This run uses the IHP SG13G2 PDK with a modified .lib file. The gates' delay, capacitance and power values were changed, so the results differ from those of the original IHP SG13G2. The other PDK files (.lef, .gds, wire RC) are unchanged.

<file path="config.mk">
export PLATFORM = ihp-sg13g2
export DESIGN_NAME = library_store_multi_flat
export DESIGN_NICKNAME = d
export VERILOG_FILES = /design/src/rtl/library_store_multi_if.sv /design/src/rtl/library_store_multi.sv /design/src/flat_wrapper.sv
export SDC_FILE = /design/constraint.sdc
export NUM_CORES = 1
export LEC_CHECK = 0
export BUFFER_PORTS_ARGS = -buffer_cell sg13g2_buf_2
export CORE_AREA = 22 22 106 117
export DETAILED_ROUTE_END_ITERATION = 8
export DIE_AREA = 0 0 128 139
export LIB_FILES = /design/modified/sg13g2_stdcell_typ_1p20V_25C.lib
export PLACE_DENSITY = 0.82
export SYNTH_ARGS = -nofsm -noshare
export SYNTH_HDL_FRONTEND = slang
export SYNTH_SLANG_ARGS = --single-unit
</file>
<file path="constraint.sdc">
create_clock -name i_clk -period 1.45 [get_ports i_clk]
set_input_delay 0.29 -clock i_clk [delete_from_list [all_inputs] [get_ports i_clk]]
set_output_delay 0.29 -clock i_clk [all_outputs]
set_load 0.01 [all_outputs]
</file>
<file path="src/rtl/library_store_multi_if.sv">
// Write-side bus of library_store_multi: point stream in, registered SRAM write port and status out.
// master = point-extraction front end, slave = library store.
interface library_store_multi_if #(
   parameter int COORD_W = 5,
   parameter int PT_AW   = 11,
   parameter int ADDR_W  = 20
);
   logic               i_start;
   logic               i_valid;
   logic [COORD_W-1:0] i_x;
   logic [COORD_W-1:0] i_y;
   logic               i_deny;
   logic               i_abort;

   logic               o_we;
   logic               o_hdr;
   logic [COORD_W-1:0] o_x;
   logic [COORD_W-1:0] o_y;
   logic [ADDR_W-1:0]  o_addr;
   logic [PT_AW-1:0]   o_count;
   logic               o_ovf;
   logic               o_done;
   logic               o_busy;
   logic               o_full;

   modport master (
      output i_start, i_valid, i_x, i_y, i_deny, i_abort,
      input  o_we, o_hdr, o_x, o_y, o_addr, o_count, o_ovf, o_done, o_busy, o_full
   );

   modport slave (
      input  i_start, i_valid, i_x, i_y, i_deny, i_abort,
      output o_we, o_hdr, o_x, o_y, o_addr, o_count, o_ovf, o_done, o_busy, o_full
   );
endinterface

</file>
<file path="src/rtl/library_store_multi.sv">
// Stores a burst of (x,y) points per entry into its own SRAM slot; offset 0 of the slot gets a header word.
// Build option LIBSTORE_NO_OVERWRITE_EN: refuse new entries once every slot holds a header (o_full).
module library_store_multi #(
   parameter int COORD_W = 5,
   parameter int SLOT_N  = 26,
   parameter int SLOT_AW = 5,
   parameter int PT_AW   = 11,
   parameter int ADDR_W  = 20
) (
   input logic                  i_clk,
   input logic                  i_rst_n,
   library_store_multi_if.slave bus
);

   localparam logic [PT_AW-1:0]   PT_CAP    = {PT_AW{1'b1}};
   localparam logic [PT_AW-1:0]   PT_ONE    = {{(PT_AW-1){1'b0}}, 1'b1};
   localparam logic [PT_AW-1:0]   PT_ZERO   = {PT_AW{1'b0}};
   localparam logic [SLOT_AW-1:0] SLOT_ONE  = {{(SLOT_AW-1){1'b0}}, 1'b1};
   localparam logic [SLOT_AW-1:0] SLOT_ZERO = {SLOT_AW{1'b0}};
   localparam logic [SLOT_AW-1:0] SLOT_LAST = SLOT_AW'(SLOT_N - 1);

   typedef enum logic [1:0] {
      ST_IDLE  = 2'd0,
      ST_WORK  = 2'd1,
      ST_CLOSE = 2'd2
   } state_t;

   state_t             r_state;
   logic [SLOT_AW-1:0] r_slot;
   logic [PT_AW-1:0]   r_count;
   logic               r_ovf;
   logic               r_we;
   logic               r_hdr;
   logic               r_done;
   logic               r_busy;
   logic [COORD_W-1:0] r_x;
   logic [COORD_W-1:0] r_y;
   logic [ADDR_W-1:0]  r_addr;

   logic               w_full;
   logic [PT_AW-1:0]   w_count_inc;
   logic               w_room;

   function automatic logic [SLOT_AW-1:0] slot_next(input logic [SLOT_AW-1:0] slot);
      if (slot == SLOT_LAST) begin
         return SLOT_ZERO;
      end else begin
         return slot + SLOT_ONE;
      end
   endfunction

   function automatic logic [ADDR_W-1:0] make_addr(input logic [SLOT_AW-1:0] slot,
                                                   input logic [PT_AW-1:0]   offset);
      return (ADDR_W'(slot) << PT_AW) | ADDR_W'(offset);
   endfunction

   assign w_count_inc = r_count + PT_ONE;
   assign w_room      = (r_count != PT_CAP);

`ifdef LIBSTORE_NO_OVERWRITE_EN
   localparam int USED_W = $clog2(SLOT_N + 1);
   localparam logic [USED_W-1:0] USED_ONE  = {{(USED_W-1){1'b0}}, 1'b1};
   localparam logic [USED_W-1:0] USED_LAST = USED_W'(SLOT_N - 1);

   logic [USED_W-1:0] r_used;
   logic              r_full;

   // Slot occupancy: one more used slot per header write, cleared only by reset.
   always_ff @(posedge i_clk) begin
      if (!i_rst_n) begin
         r_used <= {USED_W{1'b0}};
         r_full <= 1'b0;
      end else if ((r_state == ST_CLOSE) && !r_full) begin
         r_used <= r_used + USED_ONE;
         r_full <= (r_used == USED_LAST);
      end else begin
         r_used <= r_used;
         r_full <= r_full;
      end
   end

   assign w_full = r_full;
`else
   assign w_full = 1'b0;
`endif

   // Entry FSM; every write-port field is registered here, strobes default low each cycle.
   always_ff @(posedge i_clk) begin
      if (!i_rst_n) begin
         r_state <= ST_IDLE;
         r_slot  <= SLOT_ZERO;
         r_count <= PT_ZERO;
         r_ovf   <= 1'b0;
         r_we    <= 1'b0;
         r_hdr   <= 1'b0;
         r_done  <= 1'b0;
         r_busy  <= 1'b0;
         r_x     <= {COORD_W{1'b0}};
         r_y     <= {COORD_W{1'b0}};
         r_addr  <= {ADDR_W{1'b0}};
      end else begin
         r_we   <= 1'b0;
         r_hdr  <= 1'b0;
         r_done <= 1'b0;
         r_x    <= {COORD_W{1'b0}};
         r_y    <= {COORD_W{1'b0}};
         r_addr <= {ADDR_W{1'b0}};

         case (r_state)
            ST_IDLE: begin
               if (bus.i_start && !w_full) begin
                  r_state <= ST_WORK;
                  r_busy  <= 1'b1;
                  r_count <= PT_ZERO;
                  r_ovf   <= 1'b0;
               end else begin
                  r_state <= ST_IDLE;
                  r_busy  <= 1'b0;
               end
            end

            ST_WORK: begin
               if (bus.i_abort) begin
                  // Abort wins over close and drops any point offered in the same cycle.
                  r_state <= ST_IDLE;
                  r_busy  <= 1'b0;
               end else begin
                  if (bus.i_valid && w_room) begin
                     r_count <= w_count_inc;
                     r_we    <= 1'b1;
                     r_x     <= bus.i_x;
                     r_y     <= bus.i_y;
                     r_addr  <= make_addr(r_slot, w_count_inc);
                  end else if (bus.i_valid) begin
                     r_ovf <= 1'b1;
                  end else begin
                     r_count <= r_count;
                  end

                  if (!bus.i_deny) begin
                     r_state <= ST_CLOSE;
                  end else begin
                     r_state <= ST_WORK;
                  end
               end
            end

            ST_CLOSE: begin
               r_state <= ST_IDLE;
               r_busy  <= 1'b0;
               r_we    <= 1'b1;
               r_hdr   <= 1'b1;
               r_done  <= 1'b1;
               r_addr  <= make_addr(r_slot, PT_ZERO);
               r_slot  <= slot_next(r_slot);
            end

            default: begin
               r_state <= ST_IDLE;
               r_busy  <= 1'b0;
            end
         endcase
      end
   end

   assign bus.o_we    = r_we;
   assign bus.o_hdr   = r_hdr;
   assign bus.o_x     = r_x;
   assign bus.o_y     = r_y;
   assign bus.o_addr  = r_addr;
   assign bus.o_count = r_count;
   assign bus.o_ovf   = r_ovf;
   assign bus.o_done  = r_done;
   assign bus.o_busy  = r_busy;
   assign bus.o_full  = w_full;

endmodule

</file>
<file path="src/flat_wrapper.sv">
// flat-port wrapper written by rule: the top's interface ports become plain ports
module library_store_multi_flat 
#(
   parameter int COORD_W = 5,
   parameter int SLOT_N  = 26,
   parameter int SLOT_AW = 5,
   parameter int PT_AW   = 11,
   parameter int ADDR_W  = 20
)
  (i_clk, i_rst_n, bus_i_start, bus_i_valid, bus_i_x, bus_i_y, bus_i_deny, bus_i_abort, bus_o_we, bus_o_hdr, bus_o_x, bus_o_y, bus_o_addr, bus_o_count, bus_o_ovf, bus_o_done, bus_o_busy, bus_o_full);
  library_store_multi_if #(.COORD_W(COORD_W), .PT_AW(PT_AW), .ADDR_W(ADDR_W)) bus_i ();
  input logic i_clk;
  input logic i_rst_n;
  input wire logic [$bits(bus_i.i_start)-1:0] bus_i_start;
  input wire logic [$bits(bus_i.i_valid)-1:0] bus_i_valid;
  input wire logic [$bits(bus_i.i_x)-1:0] bus_i_x;
  input wire logic [$bits(bus_i.i_y)-1:0] bus_i_y;
  input wire logic [$bits(bus_i.i_deny)-1:0] bus_i_deny;
  input wire logic [$bits(bus_i.i_abort)-1:0] bus_i_abort;
  output wire logic [$bits(bus_i.o_we)-1:0] bus_o_we;
  output wire logic [$bits(bus_i.o_hdr)-1:0] bus_o_hdr;
  output wire logic [$bits(bus_i.o_x)-1:0] bus_o_x;
  output wire logic [$bits(bus_i.o_y)-1:0] bus_o_y;
  output wire logic [$bits(bus_i.o_addr)-1:0] bus_o_addr;
  output wire logic [$bits(bus_i.o_count)-1:0] bus_o_count;
  output wire logic [$bits(bus_i.o_ovf)-1:0] bus_o_ovf;
  output wire logic [$bits(bus_i.o_done)-1:0] bus_o_done;
  output wire logic [$bits(bus_i.o_busy)-1:0] bus_o_busy;
  output wire logic [$bits(bus_i.o_full)-1:0] bus_o_full;
  assign bus_i.i_start = bus_i_start;
  assign bus_i.i_valid = bus_i_valid;
  assign bus_i.i_x = bus_i_x;
  assign bus_i.i_y = bus_i_y;
  assign bus_i.i_deny = bus_i_deny;
  assign bus_i.i_abort = bus_i_abort;
  assign bus_o_we = bus_i.o_we;
  assign bus_o_hdr = bus_i.o_hdr;
  assign bus_o_x = bus_i.o_x;
  assign bus_o_y = bus_i.o_y;
  assign bus_o_addr = bus_i.o_addr;
  assign bus_o_count = bus_i.o_count;
  assign bus_o_ovf = bus_i.o_ovf;
  assign bus_o_done = bus_i.o_done;
  assign bus_o_busy = bus_i.o_busy;
  assign bus_o_full = bus_i.o_full;
  library_store_multi #(.COORD_W(COORD_W), .SLOT_N(SLOT_N), .SLOT_AW(SLOT_AW), .PT_AW(PT_AW), .ADDR_W(ADDR_W)) u_core (.i_clk(i_clk), .i_rst_n(i_rst_n), .bus(bus_i));
endmodule
</file>
<file path="ihp-sg13g2_excerpts/config.mk">
# From ihp-sg13g2/config.mk (excerpt)
# A value set with ?= is a default, which the design's own settings replace.
export DONT_USE_CELLS += \
sg13g2_lgcp_1 \
sg13g2_sighold \
sg13g2_slgcp_1 \
sg13g2_dfrbp_2
export MIN_ROUTING_LAYER    ?= Metal2
export MAX_ROUTING_LAYER    ?= Metal5
</file>
<file path="ihp-sg13g2_excerpts/tech.lef">
# From ihp-sg13g2/lef/sg13g2_tech.lef (excerpt)
LAYER Metal1
  TYPE ROUTING ;
  DIRECTION HORIZONTAL ;
  PITCH 0.42 ;
  WIDTH 0.16 ;
END Metal1
LAYER Metal2
  TYPE ROUTING ;
  DIRECTION VERTICAL ;
  PITCH 0.48 ;
  WIDTH 0.20 ;
END Metal2
LAYER Metal3
  TYPE ROUTING ;
  DIRECTION HORIZONTAL ;
  PITCH 0.42 ;
  WIDTH 0.20 ;
END Metal3
LAYER Metal4
  TYPE ROUTING ;
  DIRECTION VERTICAL ;
  PITCH 0.48 ;
  WIDTH 0.20 ;
END Metal4
LAYER Metal5
  TYPE ROUTING ;
  DIRECTION HORIZONTAL ;
  PITCH 0.42 ;
  WIDTH 0.20 ;
END Metal5
# From ihp-sg13g2/lef/sg13g2_stdcell.lef (excerpt)
SITE CoreSite
  CLASS CORE ;
  SIZE 0.48 BY 3.78 ;
END CoreSite
</file>
<file path="ihp-sg13g2_excerpts/setRC.tcl">
# From ihp-sg13g2/setRC.tcl (excerpt)
# Resistance in kohm and capacitance in pF, per um of wire. Final timing uses extracted values instead.
set_layer_rc -layer Metal2 -resistance 2.53519E-03 -capacitance 1.69121E-04
set_layer_rc -layer Metal3 -resistance 1.54329E-03 -capacitance 1.82832E-04
set_layer_rc -layer Metal4 -resistance 6.31424E-04 -capacitance 1.66454E-04
set_layer_rc -layer Metal5 -resistance 6.84051E-04 -capacitance 8.57431E-05
set_wire_rc -signal -resistance 2.07259E-03 -capacitance 1.73072E-04
set_wire_rc -clock -resistance 2.48603E-03 -capacitance 1.44812E-04
</file>
<file path="ihp-sg13g2_excerpts/modified/cells.lib">
/* Modified .lib (not the original IHP SG13G2 values) */
/* Excerpt of the modified library that the flow read. It holds, for a selection of cell families,
   the type with the most total area after synthesis of run 1. It also covers part of the worst
   setup path after synthesis of run 1. Delay tables are given for some arcs of that path, cut to
   the rows and columns near its slews and loads. Where several tables fit an arc's edges, the
   slowest sets its delay; tables that set no delay on this path are left out. Further tables are
   examples, with their first few index points only. Everything else is left out. */
/* /design/modified/sg13g2_stdcell_typ_1p20V_25C.lib (modified) */
library (sg13g2_stdcell_typ_1p20V_25C) {
  delay_model : table_lookup;
  capacitive_load_unit (1,pf);
  leakage_power_unit : "1pW";
  time_unit : "1ns";
  voltage_unit : "1V";
  input_threshold_pct_fall : 50;
  input_threshold_pct_rise : 50;
  nom_voltage : 1.2;
  output_threshold_pct_fall : 50;
  output_threshold_pct_rise : 50;
  slew_lower_threshold_pct_fall : 20;
  slew_lower_threshold_pct_rise : 20;
  slew_upper_threshold_pct_fall : 80;
  slew_upper_threshold_pct_rise : 80;
  power_lut_template (POWER_7x7ds1) {
    variable_1 : input_transition_time;
    variable_2 : total_output_net_capacitance;
  }
  lu_table_template (TIMING_DELAY_7x7ds1) {
    variable_1 : input_net_transition;
    variable_2 : total_output_net_capacitance;
  }
  power_lut_template (passive_POWER_7x1ds1) {
    variable_1 : input_transition_time;
  }
  cell (sg13g2_a21o_1) {
    area : 12.7008;
    pin (X) {
      direction : "output";
      function : "((A1*A2)+B1)";
      timing () {
        related_pin : "A2";
        timing_sense : positive_unate;
        timing_type : combinational;
        when : "!B1";
        cell_fall (TIMING_DELAY_7x7ds1) {
          index_1 ("0.0186, 0.0966");
          index_2 ("0.001, 0.0234, 0.039");
          values ( \
            "0.112619, 0.184837, 0.225359", \
            "0.14762, 0.220575, 0.261027" \
          );
        }
      }
    }
    pin (A1) {
      direction : "input";
      capacitance : 0.00195666;
    }
    pin (A2) {
      direction : "input";
      capacitance : 0.00202128;
    }
    pin (B1) {
      direction : "input";
      capacitance : 0.00189477;
    }
  }
  cell (sg13g2_a21oi_1) {
    area : 9.072;
    cell_leakage_power : 62.9624;
    pin (Y) {
      direction : "output";
      function : "!((A1*A2)+B1)";
      timing () {
        related_pin : "A2";
        timing_sense : negative_unate;
        timing_type : combinational;
        cell_fall (TIMING_DELAY_7x7ds1) {
          index_1 ("0.0186, 0.0966, 0.174");
          index_2 ("0.001, 0.0234");
          values ( \
            "0.0489736, 0.154832", \
            "0.0812282, 0.196653", \
            "0.102431, 0.232874" \
          );
        }
      }
    }
    pin (A1) {
      direction : "input";
      capacitance : 0.00217002;
    }
    pin (A2) {
      direction : "input";
      capacitance : 0.00219563;
    }
    pin (B1) {
      direction : "input";
      capacitance : 0.00207237;
    }
  }
  cell (sg13g2_a221oi_1) {
    area : 14.5152;
    pin (Y) {
      direction : "output";
      function : "!((A1*A2)+(B1*B2)+C1)";
      timing () {
        related_pin : "B1";
        timing_sense : negative_unate;
        timing_type : combinational;
        when : "(A1 * !A2 * B2 * !C1)";
        cell_rise (TIMING_DELAY_7x7ds1) {
          index_1 ("0.0186, 0.0966, 0.174");
          index_2 ("0.001, 0.0234, 0.039");
          values ( \
            "0.106888, 0.33178, 0.485841", \
            "0.136758, 0.365064, 0.519794", \
            "0.158576, 0.394147, 0.549266" \
          );
        }
      }
    }
    pin (A1) {
      direction : "input";
      capacitance : 0.00213592;
    }
    pin (A2) {
      direction : "input";
      capacitance : 0.00216178;
    }
    pin (B1) {
      direction : "input";
      capacitance : 0.00210566;
    }
    pin (B2) {
      direction : "input";
      capacitance : 0.00217482;
    }
    pin (C1) {
      direction : "input";
      capacitance : 0.00205625;
    }
  }
  cell (sg13g2_and2_1) {
    area : 9.072;
    cell_leakage_power : 77.0616;
    pin (X) {
      direction : "output";
      function : "(A*B)";
      timing () {
        related_pin : "A";
        timing_sense : positive_unate;
        timing_type : combinational;
        cell_rise (TIMING_DELAY_7x7ds1) {
          index_1 ("0.0186, 0.0966");
          index_2 ("0.001, 0.0234, 0.039");
          values ( \
            "0.0616567, 0.125626, 0.16627", \
            "0.0915931, 0.156468, 0.197041" \
          );
        }
      }
      internal_power () {
        related_pin : "B";
        rise_power (POWER_7x7ds1) {
          index_1 ("0.0186, 0.0966");
          index_2 ("0.001, 0.0234");
          values ( \
            "0.0124757, 0.0131182", \
            "0.0120821, 0.0126573" \
          );
        }
      }
    }
    pin (A) {
      direction : "input";
      capacitance : 0.00177979;
    }
    pin (B) {
      direction : "input";
      capacitance : 0.00177528;
    }
  }
  cell (sg13g2_buf_1) {
    area : 7.2576;
    cell_leakage_power : 50.7458;
    pin (X) {
      direction : "output";
      function : "A";
    }
    pin (A) {
      direction : "input";
      capacitance : 0.00183335;
    }
  }
  cell (sg13g2_buf_2) {
    area : 9.072;
    pin (X) {
      direction : "output";
      function : "A";
      timing () {
        related_pin : "A";
        timing_sense : positive_unate;
        timing_type : combinational;
        cell_rise (TIMING_DELAY_7x7ds1) {
          index_1 ("0.174, 0.3294");
          index_2 ("0.001, 0.0468, 0.078");
          values ( \
            "0.0906544, 0.14663, 0.180344", \
            "0.11765, 0.176882, 0.210047" \
          );
        }
      }
    }
    pin (A) {
      direction : "input";
      capacitance : 0.0021216;
    }
  }
  cell (sg13g2_dfrbpq_1) {
    area : 48.9888;
    cell_leakage_power : 357.361;
    pin (Q) {
      direction : "output";
      function : "IQ";
      timing () {
        related_pin : "CLK";
        timing_sense : non_unate;
        timing_type : rising_edge;
        cell_rise (TIMING_DELAY_7x7ds1) {
          index_1 ("0.0186, 0.0966");
          index_2 ("0.001, 0.0234, 0.039");
          values ( \
            "0.126613, 0.17946, 0.214546", \
            "0.157045, 0.210359, 0.245539" \
          );
        }
      }
    }
    pin (CLK) {
      direction : "input";
      capacitance : 0.00210496;
      internal_power () {
        rise_power (passive_POWER_7x1ds1) {
          index_1 ("0.0186, 0.0966, 0.174");
          values ( \
            "0.0165702, 0.0159907, 0.0160303" \
          );
        }
      }
    }
    pin (D) {
      direction : "input";
      capacitance : 0.00107891;
    }
    pin (RESET_B) {
      direction : "input";
      capacitance : 0.00386586;
    }
    ff (IQ,IQN) {
      clear : "RESET_B'";
      clocked_on : "CLK";
      next_state : "D";
    }
  }
  cell (sg13g2_inv_1) {
    area : 5.4432;
    cell_leakage_power : 31.5016;
    pin (Y) {
      direction : "output";
      function : "!(A)";
      timing () {
        related_pin : "A";
        timing_sense : negative_unate;
        timing_type : combinational;
        cell_rise (TIMING_DELAY_7x7ds1) {
          index_1 ("0.0186, 0.0966");
          index_2 ("0.001, 0.0234, 0.039");
          values ( \
            "0.0222099, 0.0916887, 0.138388", \
            "0.0430201, 0.137569, 0.186129" \
          );
        }
      }
    }
    pin (A) {
      direction : "input";
      capacitance : 0.00209324;
    }
  }
  cell (sg13g2_nand2_1) {
    area : 7.2576;
    cell_leakage_power : 69.8712;
    pin (Y) {
      direction : "output";
      function : "!(A*B)";
      timing () {
        related_pin : "A";
        timing_sense : negative_unate;
        timing_type : combinational;
        cell_rise (TIMING_DELAY_7x7ds1) {
          index_1 ("0.0186, 0.0966");
          index_2 ("0.001, 0.0234");
          values ( \
            "0.0174929, 0.0668824", \
            "0.0336533, 0.099725" \
          );
        }
      }
      internal_power () {
        related_pin : "B";
        rise_power (POWER_7x7ds1) {
          index_1 ("0.0186, 0.0966, 0.174");
          index_2 ("0.001, 0.0234");
          values ( \
            "0.00191815, 0.00206323", \
            "0.00176814, 0.00192937", \
            "0.00188254, 0.00186873" \
          );
        }
      }
    }
    pin (A) {
      direction : "input";
      capacitance : 0.00274163;
    }
    pin (B) {
      direction : "input";
      capacitance : 0.00282921;
    }
  }
  cell (sg13g2_nor2_1) {
    area : 7.2576;
    cell_leakage_power : 53.9003;
    pin (Y) {
      direction : "output";
      function : "!(A+B)";
    }
    pin (A) {
      direction : "input";
      capacitance : 0.00288865;
    }
    pin (B) {
      direction : "input";
      capacitance : 0.00277311;
    }
  }
  cell (sg13g2_nor2b_2) {
    area : 12.7008;
    pin (Y) {
      direction : "output";
      function : "!(A+!B_N)";
      timing () {
        related_pin : "B_N";
        timing_sense : positive_unate;
        timing_type : combinational;
        cell_rise (TIMING_DELAY_7x7ds1) {
          index_1 ("0.0186, 0.0966");
          index_2 ("0.001, 0.0468, 0.078");
          values ( \
            "0.0926976, 0.252499, 0.35846", \
            "0.137569, 0.29751, 0.403808" \
          );
        }
      }
    }
    pin (A) {
      direction : "input";
      capacitance : 0.00538807;
    }
    pin (B_N) {
      direction : "input";
      capacitance : 0.00254645;
    }
  }
  cell (sg13g2_o21ai_1) {
    area : 9.072;
    cell_leakage_power : 81.0496;
    pin (Y) {
      direction : "output";
      function : "!((A1+A2)*B1)";
      timing () {
        related_pin : "A1";
        timing_sense : negative_unate;
        timing_type : combinational;
        cell_rise (TIMING_DELAY_7x7ds1) {
          index_1 ("0.0186, 0.0966");
          index_2 ("0.001, 0.0234, 0.039");
          values ( \
            "0.0541416, 0.181138, 0.268097", \
            "0.0772321, 0.207386, 0.294574" \
          );
        }
      }
    }
    pin (A1) {
      direction : "input";
      capacitance : 0.00236009;
    }
    pin (A2) {
      direction : "input";
      capacitance : 0.00233842;
    }
    pin (B1) {
      direction : "input";
      capacitance : 0.00224674;
    }
  }
  cell (sg13g2_or2_1) {
    area : 9.072;
    cell_leakage_power : 55.1496;
    pin (X) {
      direction : "output";
      function : "(A+B)";
      timing () {
        related_pin : "A";
        timing_sense : positive_unate;
        timing_type : combinational;
        cell_rise (TIMING_DELAY_7x7ds1) {
          index_1 ("0.0186, 0.0966, 0.174");
          index_2 ("0.001, 0.0234, 0.039");
          values ( \
            "0.059185, 0.128458, 0.174063", \
            "0.0982069, 0.168029, 0.21369", \
            "0.123372, 0.194107, 0.239724" \
          );
        }
      }
    }
    pin (A) {
      direction : "input";
      capacitance : 0.00251812;
    }
    pin (B) {
      direction : "input";
      capacitance : 0.00234306;
    }
  }
  cell (sg13g2_tiehi) {
    area : 7.2576;
    cell_leakage_power : 31.9364;
    pin (L_HI) {
      direction : "output";
      function : "1";
    }
  }
  cell (sg13g2_xor2_1) {
    area : 14.5152;
    cell_leakage_power : 109.042;
    pin (X) {
      direction : "output";
      function : "(A^B)";
      timing () {
        related_pin : "A";
        timing_sense : non_unate;
        timing_type : combinational;
        cell_rise (TIMING_DELAY_7x7ds1) {
          index_1 ("0.0186, 0.0966, 0.174");
          index_2 ("0.001, 0.0234, 0.039");
          values ( \
            "0.0581389, 0.18876, 0.278223", \
            "0.0864662, 0.221529, 0.311283", \
            "0.103801, 0.249114, 0.339619" \
          );
        }
      }
    }
    pin (A) {
      direction : "input";
      capacitance : 0.00465367;
    }
    pin (B) {
      direction : "input";
      capacitance : 0.00415984;
    }
  }
}
</file>
Results with the modified .lib:
After elaboration in Yosys (flattened, before gate mapping)

Cells that the tools add are included.

Register bits: 52
Input port bits: 16
Output and inout bits: 47
Logic and storage cells: 56

$add $sub $neg: 2
Equal/unequal tests: 10
Muxes and demuxes: 24
Bitwise operators: 4
Reductions and logical operators: 6

Operators by type and width:

| cell                                                   | number |
|---|---|
| 2-to-1 mux 20 bit                                      | 2 |
| case mux 20 bit (2 select lines)                       | 1 |
| 2-to-1 mux 11 bit                                      | 3 |
| case mux 11 bit (2 select lines)                       | 1 |
| bitwise OR 16 x 11 -> 16 bit                           | 1 |
| adder 11 x 1 -> 11 bit (second input constant)         | 1 |
| inequality test 11 bit (second input constant)         | 1 |
| 2-to-1 mux 1 bit                                       | 10 |
| inequality test 2 bit (second input constant)          | 5 |
| case mux 1 bit (2 select lines)                        | 3 |
| adder 5 x 1 -> 5 bit (second input constant)           | 1 |
| == test 5 bit (second input constant)                  | 1 |
| 2-to-1 mux 5 bit                                       | 1 |
| AND reduction 5 bit                                    | 1 |
| 2-to-1 mux 2 bit                                       | 2 |
| case mux 2 bit (2 select lines)                        | 1 |
| AND reduction 4 bit                                    | 1 |
| OR reduction 4 bit                                     | 1 |
| inverter 1 bit                                         | 3 |
| == test 2 x 1 -> 1 bit (second input constant)         | 1 |
| == test 2 bit (second input constant)                  | 1 |
| logical NOT 2 bit                                      | 1 |
| inequality test 2 x 1 -> 1 bit (second input constant) | 1 |
| nonzero test 2 bit                                     | 1 |
| logical AND 1 bit                                      | 1 |

Depth between registers and ports, before layout

Gate-level depths: netlist of run 1.

Depth in word-level cells: 5
Mapped depth: 7
Depth with buffers taken out: 5

Least setup slack after synthesis of run 1

No wires, ideal clock.

Path kind: in2reg
Start point: input port bus_i_start
End point: register u_core.r_count[8] (netlist: u_core.bus.o_count[8])
Setup time: 0.097 ns
Data arrival time: 0.997 ns
Required time: 1.353 ns
Path slack: 0.356 ns
Stages: 6
Buffers on the path: 1
Cells stage by stage: nor2b_2 > a21oi_1 > a221oi_1 > buf_2 > a21oi_2 > a21o_1

Word-level cells in the longest chain between the ends: 2

Ends and longest elaborated chain:

| what                            | RTL line                   | text |
|---|---|---|
| start, declared                 | flat_wrapper.sv:14         | `input wire logic [$bits(bus_i.i_start)-1:0] bus_i_start;` |
| inequality test 2 bit (no line) | --                         |  |
| AND reduction 4 bit (no line)   | --                         |  |
| end signal, assigned            | library_store_multi.sv:129 | `r_count <= w_count_inc;` |
| end signal, assigned            | library_store_multi.sv:137 | `r_count <= r_count;` |
| end, declared                   | library_store_multi.sv:30  | `logic [PT_AW-1:0] r_count;` |

Every way passes these cells.
A chain may end at the register's enable or synchronous reset.

Final worst setup path of run 1

Start point: register u_core.r_count[1] (netlist: u_core.bus.o_count[1])
End point: register u_core.r_count[4] (netlist: u_core.bus.o_count[4])

Word-level cells in the longest chain between the ends: 4
Elaborated cells between the ends (all ways): 8
Classes of those cells: add/sub: 1; eq/ne: 2; mux: 3; reduce/logical: 2

Ends and longest elaborated chain:

| what                                                                           | RTL line                                             | text |
|---|---|---|
| adder 11 x 1 -> 11 bit / inequality test 11 bit (equally long branches)        | library_store_multi.sv:57, library_store_multi.sv:58 |  |
| 2-to-1 mux 11 bit / logical AND 1 bit (equally long branches)                  | library_store_multi.sv:128                           | `if (bus.i_valid && w_room) begin` |
| 2-to-1 mux 11 bit / inequality test 2 x 1 -> 1 bit (equally long branches)     | --                                                   |  |
| case mux 11 bit (2 select lines) / AND reduction 4 bit (equally long branches) | --                                                   |  |

Parallel ways exist; a longest one is shown, timed or not. The select of a mux whose other input is x is not followed.

Cells and area after synthesis of run 1, for the excerpt's cell types

Cells by type:

| cell                          | number | area (um^2) |
|---|---|---|
| dfrbpq_1                      | 48     | 2,351.5 |
| and2_1                        | 21     | 190.5 |
| nand2_1                       | 24     | 174.2 |
| nor2_1                        | 20     | 145.2 |
| a21oi_1                       | 13     | 117.9 |
| a21o_1                        | 8      | 101.6 |
| buf_1                         | 14     | 101.6 |
| xor2_1                        | 7      | 101.6 |
| o21ai_1                       | 5      | 45.4 |
| inv_1                         | 7      | 38.1 |
| a221oi_1                      | 2      | 29.0 |
| buf_2                         | 3      | 27.2 |
| nor2b_2                       | 1      | 12.7 |
| or2_1                         | 1      | 9.1 |
| tiehi                         | 1      | 7.3 |
| types not in the excerpt (12) | 46     | 498.9 |
| total                         | 221    | 3,951.7 |

Worst setup path after synthesis of run 1, arc by arc

No wires, ideal clock.

Path kind: in2reg
Arrival at the input port: 0.2900 ns

Arcs:

| cell     | pins     | edges        | input slew (ns) | load capacitance (pF) | arc delay (ns) |
|---|---|---|---|---|---|
| nor2b_2  | B_N to Y | rise to rise | 0.0000          | 0.0118                | 0.1198 |
| a21oi_1  | A2 to Y  | rise to fall | 0.0838          | 0.0021                | 0.0816 |
| a221oi_1 | B1 to Y  | fall to rise | 0.0453          | 0.0086                | 0.1939 |
| buf_2    | A to X   | rise to rise | 0.1970          | 0.0305                | 0.1310 |
| a21oi_2  | A1 to Y  | rise to fall | 0.0591          | 0.0020                | 0.0590 |
| a21o_1   | A2 to X  | fall to fall | 0.0377          | 0.0011                | 0.1215 |

Data arrival time: 0.9968 ns
Required time: 1.3532 ns
Path slack: 0.3563 ns

Results with the modified .lib:
==> results of run 1 <==
-- through the flow --
stage | instance area [um2] | hold slack, ns | setup WS [ns] | power, mW
after detailed placement | 4800 | 0.240 | 0.241 | 2.83
final | 4930 | 0.241 | 0.297 | 3.27
after global routing | 4930 | 0.233 | 0.194 | 3.34
after global placement | 4800 | 0.239 | 0.271 | 2.83
after floorplan | 4320 | 0.226 | 0.356 | 2.80
after CTS | 4930 | 0.237 | 0.316 | 3.28
-- final timing paths --
check	slack, ns	cells past startpoint	startpoint	to
setup / recovery	0.30	7	u_core.bus.o_count[1]	u_core.bus.o_count[4]
hold / removal	0.24	2	bus_i_deny	u_core.r_state[1]
hold reg to reg	0.25	1	u_core.r_slot[4]	u_core.bus.o_addr[15]
setup reg to reg	0.30	7	u_core.bus.o_count[1]	u_core.bus.o_count[4]
-- power groups by stage --
stage / Sequential, mW / Clock, mW / Combinational, mW
global route: 2.71 / 0.513 / 0.111
floorplan: 2.74 / 0 / 0.0621
detailed placement: 2.74 / 0 / 0.0943
global placement: 2.74 / 0 / 0.0925
finish: 2.71 / 0.462 / 0.0990
CTS: 2.71 / 0.476 / 0.0954
-- critical path, cell delays in order (launching register included) --
cell      delay (ns)
dfrbpq_1        0.21
and4_1          0.23
nand4_1         0.14
nand4_1         0.08
buf_1           0.11
buf_1           0.10
nor3_1          0.06
a21o_1          0.13
-- layer usage --
metal / vias to the layer above / GRT usage / wire length [um]
Metal1: 938 / - / -
Metal2: 736 / 0.146 / 3950
Metal3: 24 / 0.0852 / 3100
Metal4: 0 / 0 / 74
Metal5: - / 0 / 0
-- cell type report --
class                           instances  area [um2]
Tie cell                               53         385
Timing Repair Buffer                   69         604
Clock buffer                            9         131
Inverter                                7        38.1
Multi-Input combinational cell        147        1420
Fill cell                             400        2650
Sequential cell                        48        2350
-- logic make-up (layout without fill, tap and decap cells) --
| kind of cell | Yosys count | after routing |
|---|---|---|
| buf+inv | 24 | 85 |
| other cells | 2 | 53 |
| compound gates | 33 | 33 |
| xor+xnor | 11 | 11 |
| simple gates | 103 | 103 |
| flops | 48 | 48 |
-- registers in the layout, indices dropped and copies added (netlist names) --
name / cells
u_core.bus.o_we: 1
u_core.bus.o_busy: 1
u_core.r_state: 2
u_core.bus.o_addr: 16
u_core.bus.o_y: 5
u_core.bus.o_count: 11
u_core.bus.o_ovf: 1
u_core.r_slot: 5
u_core.bus.o_hdr: 1
u_core.bus.o_x: 5
-- placed cells by master (no fill, tap or decap) --
cell type  synthesis  layout
a21o_1             8       8
a21oi_1           13      13
a21oi_2            4       4
a221oi_1           2       2
a22oi_1            1       1
and2_1            21      21
and3_1             2       2
and4_1             3       3
buf_1             14      12
buf_2              3      57
buf_4              0       9
dfrbpq_1          48      48
inv_1              7       7
nand2_1           24      24
nand2b_1           5       5
nand3_1            7       7
nand4_1            7       7
nor2_1            20      20
nor2b_1            4       4
nor2b_2            1       1
nor3_1             7       7
nor4_1             1       1
o21ai_1            5       5
or2_1              1       1
tiehi              1      48
tielo              1       5
xnor2_1            4       4
xor2_1             7       7
==> out/qor.txt, run 1 <==
die span in x -> 128 um
relative slew slack -> 0.932
first drt pass iteration count -> 4
setup violators final -> 0
core box area -> 0.00758 mm2
max_cap viols -> 0
crit start category -> flip-flop
Via density -> 5.10
Sw Ratio -> 0.0906
share of post-route cells with drive strength above 1 -> 0.213
CTS resizes -> 0
mux cell area share after synthesis -> 0
Final Critical Period -> 1.15 ns
crit path DAT -> 1.22 ns
Crit. End Element -> flip-flop
Fin Clk Skew -> 0.00839 ns
die area -> 0.0178 mm2
Synth top area share -> 0.595
Worst Path Max Fanout -> 8
# diodes -> 0
CTS clk-pin slew, worst paths -> 0.04 ns
First DRT Iteration DRCs -> 125
worst min path class -> in2reg
Lkg Pwr -> 106 nW
CTS H-tree depth -> 3
setup repair after global routing missed its margin -> false
Combinational Power Share -> 0.030
initial core utilization -> 0.522
average wire per standard cell -> 21.4 um
CTS buffer count -> 9
status -> complete, no violations
Routed WL -> 7.12 mm
setup_tns -> 0 ns
Mean Syn Cell Area -> 17.9 um2
ANT nets after route -> 0
Post-CTS Setup Bufs -> 0
initial antenna violation count -> 0
tap cell count -> 0
Rows -> 24
largest family of logic cells by synthesized area -> simple AND/OR/NAND/NOR gates
fin crit share -> 0.795
post-synthesis xor/xnor area fraction -> 0.0404
max-fanout violation count -> 0
CTS Hold Bufs -> 0
CTS tree -> done
Worst Path Required -> 1.52 ns
routed vias -> 1,698
largest area contributor in the netlist -> dfrbpq_1
NetSw -> 0.297 mW
cell with the most instances after synthesis -> dfrbpq_1
Simple-Gate Fraction of Synth Area -> 0.227
Synth Register Bits -> 48
die height -> 139 um
final core utilization -> 0.650
worst slew pin tran -> 0.171 ns
CTS Sinks -> 48
sequential element share of the synthesized area -> 0.595
Clk Latency, worst-skew pair -> 0.17 ns
Cells after Synth -> 221
Post-Syn Area -> 0.00395 mm2
Max Fclk -> 868 MHz
first-pass GRT wire length -> 10.8 mm
largest net degree at the start of global routing -> 9
Slew Limit Fails -> 0
placer congestion estimate -> 0.512
DRC -> 0
clock group share of total power -> 0.141
top_reg_cell synth -> dfrbpq_1
peak supply drop -> 11.4 mV
GRT Resource Usage Total -> 0.0561
largest cells by area after synthesis -> dfrbpq_1, and2_1, nand2_1
Area growth syn-to-layout -> 24.7%
library cells used by synthesis -> 27
vias in the first global route -> 1,727
post-route insts no fill -> 333
post-DP HPWL -> 5.58 mm
clock buffer depth -> 2
power density cells -> 665 mW/mm2
Root Buffer -> buf_4
WS Path Type -> reg2reg
Post-synth top cells -> dfrbpq_1, nand2_1, and2_1
compound-cell area share of the yosys netlist -> 0.0918
DP Cell Count -> 324
Reg power frac -> 0.829
grt ovf -> 0
number of port buffers -> 57
YS warnings -> 1
Layout Nets -> 351
number of top-level pins -> 63
Internal Power -> 2.98 mW
Final Hold Fails -> 0
No activity file was read; power rests on OpenSTA's default activity.
==> run 2, diff against run 1 <==
==> constraint.sdc (replaced) <==
create_clock -name i_clk -period 1.15 [get_ports i_clk]
set_input_delay 0.23 -clock i_clk [delete_from_list [all_inputs] [get_ports i_clk]]
set_output_delay 0.23 -clock i_clk [all_outputs]
set_load 0.01 [all_outputs]
Results with the modified .lib:
==> run 2 against run 1 <==
Worst setup slack worse by 0.20 ns; clock skew is 0.0034 ns lower; cell count is 2.1% higher; clock power is 25% higher; hold slack worse by 0.056 ns; first-iteration DRC count is 31% lower; critical path type unchanged; critical endpoint is now u_core.bus.o_count[7].
==> out/qor.txt, run 2 (same netlist as run 1, synthesis figures left out) <==
status -> complete, no violations
die span in x -> 128 um (unchanged)
Internal Power -> 3.76 mW (+26%)
WS Path Type -> reg2reg
Layout Nets -> 358 (+2.0%)
CTS tree -> done
Hold Crit Endpoint -> u_core.r_state[1]
NetSw -> 0.368 mW (+24%)
Area growth syn-to-layout -> 26.0%
max-fanout violation count -> 0 (unchanged)
Final Critical Period -> 1.05 ns (-0.100 ns)
Sw Ratio -> 0.0892 (-0.00140)
Worst Path Required -> 1.21 ns (-0.31 ns)
reg-to-reg endpoint -> u_core.bus.o_count[7]
Reg2Reg Setup Slack -> 0.1 ns (-0.20 ns)
setup violators final -> 0 (unchanged)
Final Hold Fails -> 0 (unchanged)
hold_sp -> bus_i_deny
setup repair after global routing missed its margin -> false
Fin Clk Skew -> 0.00504 ns (-0.00336 ns)
first drt pass iteration count -> 4 (unchanged)
clock group share of total power -> 0.140 (about the same)
die area -> 0.0178 mm2 (unchanged)
DRC -> 0 (unchanged)
max reg flops -> 16 (unchanged)
critical path's largest stage delay -> 0.18 ns (-0.05 ns)
clock buffer depth -> 2 (unchanged)
Max Fclk -> 950 MHz (+9.5%)
most frequent cells in the layout -> buf_2, dfrbpq_1, tiehi
r2r startpoint -> u_core.bus.o_count[4]
first-pass GRT wire length -> 11.1 mm (+2.6%)
largest net degree at the start of global routing -> 9 (unchanged)
relative slew slack -> 0.930 (-0.00140)
First DRT Iteration DRCs -> 86 (-31%)
grt ovf -> 0 (unchanged)
max_cap viols -> 0 (unchanged)
CP startpoint -> u_core.bus.o_count[4]
CP max-delay cell -> dfrbpq_1
average wire per standard cell -> 20.8 um (-2.8%)
share of post-route cells with drive strength above 1 -> 0.209 (-0.00439)
power density cells -> 828 mW/mm2 (+25%)
worst slew pin tran -> 0.175 ns (+0.00351 ns)
routed vias -> 1,681 (-1.0%)
Reg power frac -> 0.829 (about the same)
Root Buffer -> buf_4
Slew Limit Fails -> 0 (unchanged)
Rows -> 24 (unchanged)
number of port buffers -> 57 (unchanged)
crit path DAT -> 1.12 ns (-0.10 ns)
# diodes -> 0 (unchanged)
GRT Resource Usage Total -> 0.0575 (+0.00138)
Combinational Power Share -> 0.031 (about the same)
CTS Sinks -> 48 (unchanged)
Worst Path Max Fanout -> 6 (-2)
initial core utilization -> 0.522 (unchanged)
Lkg Pwr -> 105 nW (-1.3%)
Min-Delay Path Depth -> 2 (unchanged)
post-DP HPWL -> 5.67 mm (+1.6%)
number of top-level pins -> 63 (unchanged)
worst setup margin -> 0.0976 ns (-0.200 ns)
Worst Reg-to-Reg Cells -> 6 (-1)
CTS buffer count -> 9 (unchanged)
CTS resizes -> 0 (unchanged)
Via density -> 4.94 (-3.0%)
Clk Latency, worst-skew pair -> 0.16 ns (about the same)
CP Cell Sequence -> and4_1 -> and2_1 -> a221oi_1 -> buf_1 -> a21oi_2 -> a21o_1
ANT nets after route -> 0 (unchanged)
placer congestion estimate -> 0.514 (+0.39%)
peak supply drop -> 3.72 mV (-67%)
core box area -> 0.00758 mm2 (unchanged)
die height -> 139 um (unchanged)
Post-CTS Setup Bufs -> 0 (unchanged)
Crit. End Element -> flip-flop
Routed WL -> 7.07 mm (-0.79%)
crit start category -> flip-flop
initial antenna violation count -> 0 (unchanged)
setup_tns -> 0 ns (unchanged)
fin crit share -> 0.915 (+0.120)
commonest non-fill, non-tap cell in the layout -> buf_2
vias in the first global route -> 1,737 (+0.58%)
worst min path class -> in2reg
tap cell count -> 0 (unchanged)
CTS clk-pin slew, worst paths -> 0.03 ns (about the same)
post-place setup slack -> 0.0200 ns (-0.221 ns)
CTS Hold Bufs -> 0 (unchanged)
CTS H-tree depth -> 3 (unchanged)
[run 2: changes by cell type in the layout (fill, tap and decap cells not counted), sizes merged]
cell and delta:
buf +7
[run 2: stage by stage]
step	instance area (um2)	instances	hold slack, ns	util	total power [mW]
final	4980	340	0.185	0.657	4.12
after global routing	4980	340	0.168	0.657	4.21
after global placement	4850	331	0.239	0.640	3.57
after CTS	4980	340	0.178	0.657	4.14
after floorplan	4320	272	0.226	-	3.53
after detailed placement	4850	331	0.247	0.640	3.57
[run 2: critical path, delay by kind of cell (launching register included)]
kind	cells	cell delay, ns
buffers and inverters	1	0.15
DFF	1	0.18
and+or+nand+nor	2	0.23
AOI/OAI and AO/OA	3	0.40
[run 2: how the worst max path moves through the flow]
stage	slack (ns)	cells past startpoint	to
final	0.1	6	u_core.bus.o_count[7]
after global placement	0.06	7	u_core.bus.o_count[6]
after floorplan	0.12	6	u_core.bus.o_count[8]
after CTS	0.1	6	u_core.bus.o_count[7]
after global routing	0.02	6	u_core.bus.o_count[7]
after detailed placement	0.02	7	u_core.bus.o_count[7]
[run 2: area by class of cell]
cell class	instances	area, um2
Timing Repair Buffer	76	655
Tie cell	53	385
Fill cell	387	2600
Clock buffer	9	131
Inverter	7	38.1
Sequential cell	48	2350
Multi-Input combinational cell	147	1420
[run 2: layer usage]
metal / global-route usage / vias up / wire, um
Metal5: 0 / - / 0
Metal2: 0.153 / 703 / 3960
Metal1: - / 956 / -
Metal3: 0.0845 / 22 / 3030
Metal4: 0 / 0 / 78
[run 2: power groups by stage]
| stage | Clock, mW | Combinational [mW] | Sequential (mW) |
|---|---|---|---|
| floorplan | 0 | 0.0782 | 3.45 |
| global placement | 0 | 0.121 | 3.45 |
| detailed placement | 0 | 0.124 | 3.45 |
| CTS | 0.602 | 0.125 | 3.42 |
| global route | 0.654 | 0.145 | 3.42 |
| finish | 0.578 | 0.128 | 3.42 |
